**config.mk**
```make
export PLATFORM = asap7
export DESIGN_NAME = bcd_countdown_timer
export DESIGN_NICKNAME = d
export VERILOG_FILES = /design/src/rtl/bcd_timer_pkg.sv /design/src/rtl/bcd_digit_down.sv /design/src/rtl/bcd_countdown_timer.sv
export SDC_FILE = /design/constraint.sdc
export NUM_CORES = 1
export LEC_CHECK = 0
export BUFFER_PORTS_ARGS = -buffer_cell BUFx2_ASAP7_75t_R
export CORE_MARGIN = 1.5
export CORE_UTILIZATION = 45
export CORNER = TC
export CTS_BUF_LIST = BUFx4_ASAP7_75t_R
export DETAILED_ROUTE_END_ITERATION = 10
export PLACE_DENSITY_LB_ADDON = 0.1
export SLEW_MARGIN = 20
export SYNTH_ARGS = -nofsm -noshare
export SYNTH_HDL_FRONTEND = slang
export SYNTH_HIERARCHICAL = 1
export SYNTH_MINIMUM_KEEP_SIZE = 0
export SYNTH_SLANG_ARGS = --single-unit
```
**constraint.sdc**
```tcl
# times in ps, capacitances in fF
create_clock -name clk -period 380 [get_ports clk]
set_input_delay 19 -clock clk [delete_from_list [all_inputs] [get_ports clk]]
set_output_delay 19 -clock clk [all_outputs]
set_load 1 [all_outputs]
```
**src/rtl/bcd_timer_pkg.sv**
```systemverilog
// rtl/bcd_timer_pkg.sv - shared types, constants and BCD saturation helper for the countdown timer
package bcd_timer_pkg;

    typedef enum logic [1:0] {IDLE, RUN, DONE} timer_state_t;

    localparam int DIGIT_W = 4;
    localparam logic [DIGIT_W-1:0] BCD_MAX = 4'd9;

    function automatic logic [DIGIT_W-1:0] bcd_sat(input logic [DIGIT_W-1:0] nibble);
        return (nibble > BCD_MAX) ? BCD_MAX : nibble;
    endfunction

endpackage

```
**src/rtl/bcd_digit_down.sv**
```systemverilog
// rtl/bcd_digit_down.sv - one BCD digit of the down-counter with 0->9 wrap and borrow chain
module bcd_digit_down
    import bcd_timer_pkg::*;
(
    input  logic               clk,
    input  logic               rst,
    input  logic               ld,
    input  logic [DIGIT_W-1:0] ld_val,
    input  logic               dec_en,
    input  logic               borrow_in,
    output logic [DIGIT_W-1:0] digit,
    output logic               borrow_out
);

    assign borrow_out = (digit == '0) && borrow_in;

    always_ff @(posedge clk) begin
        if (rst) begin
            digit <= '0;
        end else if (ld) begin
            digit <= ld_val;
        end else if (dec_en && borrow_in) begin
            digit <= (digit == '0) ? BCD_MAX : digit - 1'b1;
        end
    end

endmodule

```
**src/rtl/bcd_countdown_timer.sv**
```systemverilog
// rtl/bcd_countdown_timer.sv - multi-digit BCD countdown timer; optional BCD_TIMER_AUTO_RELOAD_EN
module bcd_countdown_timer
    import bcd_timer_pkg::*;
#(
    parameter int DIGITS   = 2,
    parameter int TICK_DIV = 1
) (
    input  logic                    clk,
    input  logic                    rst,
    input  logic                    load,
    input  logic [DIGIT_W*DIGITS-1:0] load_val,
    input  logic                    start,
    input  logic                    pause,
    output logic [DIGIT_W*DIGITS-1:0] cont,
    output logic                    busy,
    output logic                    done
);

    localparam int W    = DIGIT_W * DIGITS;
    localparam int PS_W = (TICK_DIV > 1) ? $clog2(TICK_DIV) : 1;
    localparam logic [PS_W-1:0] PS_LAST = PS_W'(TICK_DIV - 1);

    timer_state_t    state, next_state;
    logic [PS_W-1:0] presc;
    logic [W-1:0]    sat_val;
    logic [W-1:0]    digit_val;
    logic            digit_ld;
    logic [DIGITS:0] borrow;
    logic            run_tick;
    logic            dec_en;
    logic            terminal;
    logic            cont_zero;
    logic            reload_now;

    always_comb begin
        sat_val = '0;
        for (int i = 0; i < DIGITS; i++) begin
            sat_val[i*DIGIT_W +: DIGIT_W] = bcd_sat(load_val[i*DIGIT_W +: DIGIT_W]);
        end
    end

    assign run_tick  = (state == RUN) && !pause && (presc == PS_LAST);
    assign cont_zero = (cont == '0);
    assign terminal  = run_tick && (cont == W'(1));
    // A full borrow through every digit means the count is already zero; hold rather than wrap to all nines.
    assign dec_en    = run_tick && !borrow[DIGITS];
    assign borrow[0] = run_tick;

`ifdef BCD_TIMER_AUTO_RELOAD_EN
    logic [W-1:0] reload_val;
    logic         reload_hit;

    assign reload_now = terminal && (reload_val != '0);
    assign digit_ld   = load || reload_now;
    assign digit_val  = load ? sat_val : reload_val;

    always_ff @(posedge clk) begin
        if (rst) begin
            reload_val <= '0;
            reload_hit <= 1'b0;
        end else begin
            if (load) begin
                reload_val <= sat_val;
            end
            reload_hit <= reload_now && !load;
        end
    end
`else
    assign reload_now = 1'b0;
    assign digit_ld   = load;
    assign digit_val  = sat_val;
`endif

    for (genvar g = 0; g < DIGITS; g++) begin : g_digit
        bcd_digit_down u_digit (
            .clk        (clk),
            .rst        (rst),
            .ld         (digit_ld),
            .ld_val     (digit_val[g*DIGIT_W +: DIGIT_W]),
            .dec_en     (dec_en),
            .borrow_in  (borrow[g]),
            .digit      (cont[g*DIGIT_W +: DIGIT_W]),
            .borrow_out (borrow[g+1])
        );
    end

    always_ff @(posedge clk) begin
        if (rst || load || state != RUN) begin
            presc <= '0;
        end else if (!pause) begin
            presc <= run_tick ? '0 : presc + 1'b1;
        end
    end

    always_ff @(posedge clk) begin
        if (rst) begin
            state <= IDLE;
        end else begin
            state <= next_state;
        end
    end

    always_comb begin
        next_state = state;
        if (load) begin
            next_state = IDLE;
        end else begin
            case (state)
                IDLE:    if (start && !cont_zero) next_state = RUN;
                RUN:     if (terminal && !reload_now) next_state = DONE;
                DONE:    next_state = IDLE;
                default: next_state = IDLE;
            endcase
        end
    end

    always_comb begin
        busy = (state == RUN);
`ifdef BCD_TIMER_AUTO_RELOAD_EN
        done = (state == DONE) || reload_hit;
`else
        done = (state == DONE);
`endif
    end

endmodule

```
==> flow_metrics.tcl <==
set metrics [dict create \
    fmaxAchievable_mhz 2890 \
    hpwl_um 182 \
    ys_seq_area_share_pct 28.2 \
    antenna_cells 0 \
    ys_seq_elements 11 \
    crit_slowest_cell "DFFHQNx1" \
    fillers 133 \
    synth_cell_types 21 \
    finClkSkew_ps 1.58 \
    critPathMaxStageDelay_ps 57 \
    rrSetupSlack_ps 34 \
    holdPathStages 2 \
    rows 18 \
    setup_violations 0 \
    die_height_um 8.03 \
    grt_overflow 0 \
    drv_slew 0 \
    timing.final.crit_period_ps 346 \
    cts_resized 0 \
    regArea_um2 3.21 \
    cts_root_buf "BUFx4" \
    cts_sinks 11 \
    r2r_end "g_digit[1].u_digit/digit[3]" \
    syn_inst 100 \
    finalHoldViolations 0 \
    dp.cells 157 \
    cts_buffers 3 \
    async_reset_ff_share_pct 0 \
    core_area_um2 24.1 \
    end_kind "register" \
    routedWlPerCell_um 1.36 \
    io_buffers 22 \
    wl_um 221 \
    worstSkewPairLatency_ps 48 \
    tritoncts "done" \
    synth_fa_ha_area_share_pct 0 \
    holdCritStartpoint "rst" \
    grt_pass1_vias 909 \
    whs_endpoint "g_digit[0].u_digit/digit[1]" \
    p_leak_uw 0.0123 \
    cts.path.max_buffers 2 \
    path_class "reg2reg" \
    die_x_um 8.03 \
    cp_num_buf_inv 2 \
    tightest_slew_ps 83.0 \
    stdcell_count 162 \
    tns_ps 0 \
    rsz0062_at_grt "false" \
    syn_nets 113 \
    hold_buffers 1 \
    r2r_start "state[0]" \
    gp_congestion 0.509 \
    grtUsageTotal_pct 4.41 \
    pin_count 23 \
    first_iter_violations 27 \
    dr.pass1.iters 2 \
    postCtsSetupBuffers 0 \
    syn_avg_cell_area_um2 0.114 \
    final_nets 140 \
    route.detailed.drc 0 \
    crit_top_cell "AND2x2" \
    vias_per_cell 5.79 \
    ir_worst_vdd_v 0.00238 \
    ys_warn_count 34 \
    grt_max_degree 20 \
    synth_flop_cell "DFFHQNx1" \
    cp.arrival_ps 382 \
    synth_simple_gate_area_share_pct 37.3 \
    synth_comb_area_leader "simple AND/OR/NAND/NOR gates" \
    worstPathMaxFanout 8 \
    hold_slack_ps 5.44 \
    clkSlewWorstSetupHoldPaths_ps 16 \
    critPathTopFamily "simple AND/OR/NAND/NOR gates" \
    placed_cell_area_um2 13.9 \
    drv_cap 0 \
    min_period_over_period_pct 91.1 \
    vias 938 \
    synth-xor-area-share_pct 8.72 \
    cts_htree_levels 1 \
    timing.critical_path.cells "INVx1 > AND2x4 > AND3x2 > AND2x2 > AND2x2 > INVx1 > AND2x2 > AND5x1 > XNOR2x2 > OA21x2 > NOR2x1" \
    syn_area_um2 11.4 \
    die_area_um2 64.4 \
    grt_pass1_wl_um 379 \
    worstPathRequired_ps 416 \
    design_area_um2 14.4 \
    synth-compound-area-share_pct 16.9 \
    r2r.worst_path.cells 11 \
    cp-start-kind "register" \
    syn2layout_area_growth_pct 26.8 \
    detail-route-antenna-nets 0 \
    start_util_pct 47.1 \
    drive_gt1_share_pct 49.2 \
    power.density_mw_per_mm2 6280 \
    worstHoldPathType "in2reg" \
    outcome "finished clean" \
    multi_input_area_um2 7.16 \
    slew_headroom_pct 74.1 \
]
==> registers in the layout, indices dropped and copies added, names as in the netlist <==
register and flops:
presc 1, g_digit.u_digit/digit 8, state 2
==> where the power goes <==
part           internal, µW  switching (µW)  leakage [µW]
registers              36.1            1.85       0.00246
logic                  12.0            10.2       0.00933
clock network          18.8            11.5      0.000477
total                  66.9            23.6        0.0123
==> synth_stat cells, drive strengths merged (3+ instances only) <==
master / count / area share (%)
OR4: 4 / 3.6
AND2: 9 / 7.4
AO21: 6 / 4.6
OA21: 8 / 7.2
NOR2: 9 / 7.9
AND3: 3 / 2.4
NAND2: 8 / 6.2
INV: 19 / 7.3
DFFHQN: 11 / 28
AND4: 5 / 5.1
OA211: 3 / 3.1
XNOR2: 4 / 5.6
==> worst register-to-register path, stage by stage (launching register included) <==
cell and delay (ps):
DFFHQNx1 57, INVx1 18, AND2x4 24, AND3x2 25
AND2x2 30, AND2x2 23, INVx1 7, AND2x2 31
AND5x1 49, XNOR2x2 37, OA21x2 24, NOR2x1 10
==> layout make-up <==
| class | count | area share, % |
|---|---|---|
| repair buffers | 24 | 12.2 |
| flip-flops and latches | 11 | 22.2 |
| clock buffers | 4 | 2.83 |
| inverters | 19 | 5.76 |
| multi-input cells | 68 | 49.6 |
| well taps | 36 | 7.28 |
==> how the worst max path moves through the flow <==
| stage | slack [ps] | startpoint | endpoint | depth (start not counted) |
|---|---|---|---|---|
| floorplan | 43 | state[0] | g_digit[1].u_digit/digit[3] | 11 |
| global placement | 34 | state[0] | g_digit[0].u_digit/digit[3] | 11 |
| detailed placement | 30 | state[0] | g_digit[0].u_digit/digit[3] | 11 |
| CTS | 35 | state[0] | g_digit[0].u_digit/digit[3] | 11 |
| global route | 27 | state[0] | g_digit[1].u_digit/digit[3] | 11 |
| finish | 34 | state[0] | g_digit[1].u_digit/digit[3] | 11 |
==> through the flow <==
| step | utilization [%] | setup WS [ps] | total power, µW |
|---|---|---|---|
| floorplan | - | 42.8 | 54.8 |
| global placement | 57.7 | 34.1 | 61.1 |
| detailed placement | 57.7 | 29.5 | 61.2 |
| CTS | 59.7 | 34.6 | 91.0 |
| global route | 59.7 | 26.8 | 93.4 |
| finish | 59.7 | 33.9 | 90.5 |
==> cell families (layout without fill, tap and decap cells) <==
logic type	after synthesis	count (layout)
flops	11	11
simple gates	43	43
compound gates	19	19
buf+inv	21	47
xor+xnor	6	6
==> cells in the final DEF, fill, tap and decap left out, types with 5 or more instances in the layout <==
cell	instances
BUFx2	23
INVx1	19
DFFHQNx1	11
AND2x2	8
OA21x2	8
NAND2x1	8
NOR2x1	7
AO21x1	6
AND4x2	5
==> metal layers <==
layer / routed length [µm] / track usage (%) / vias up / share of wire, %
M1: - / - / 380 / -
M2: 86 / 8.89 / 485 / 39
M3: 100 / 8.35 / 56 / 45
M4: 20 / 2.29 / 17 / 9.0
M5: 14 / 2.08 / 0 / 6.3
M6: 0 / 0 / 0 / 0
M7: 0 / 0 / - / 0
Note: power is estimated with default switching activity, not from simulation.
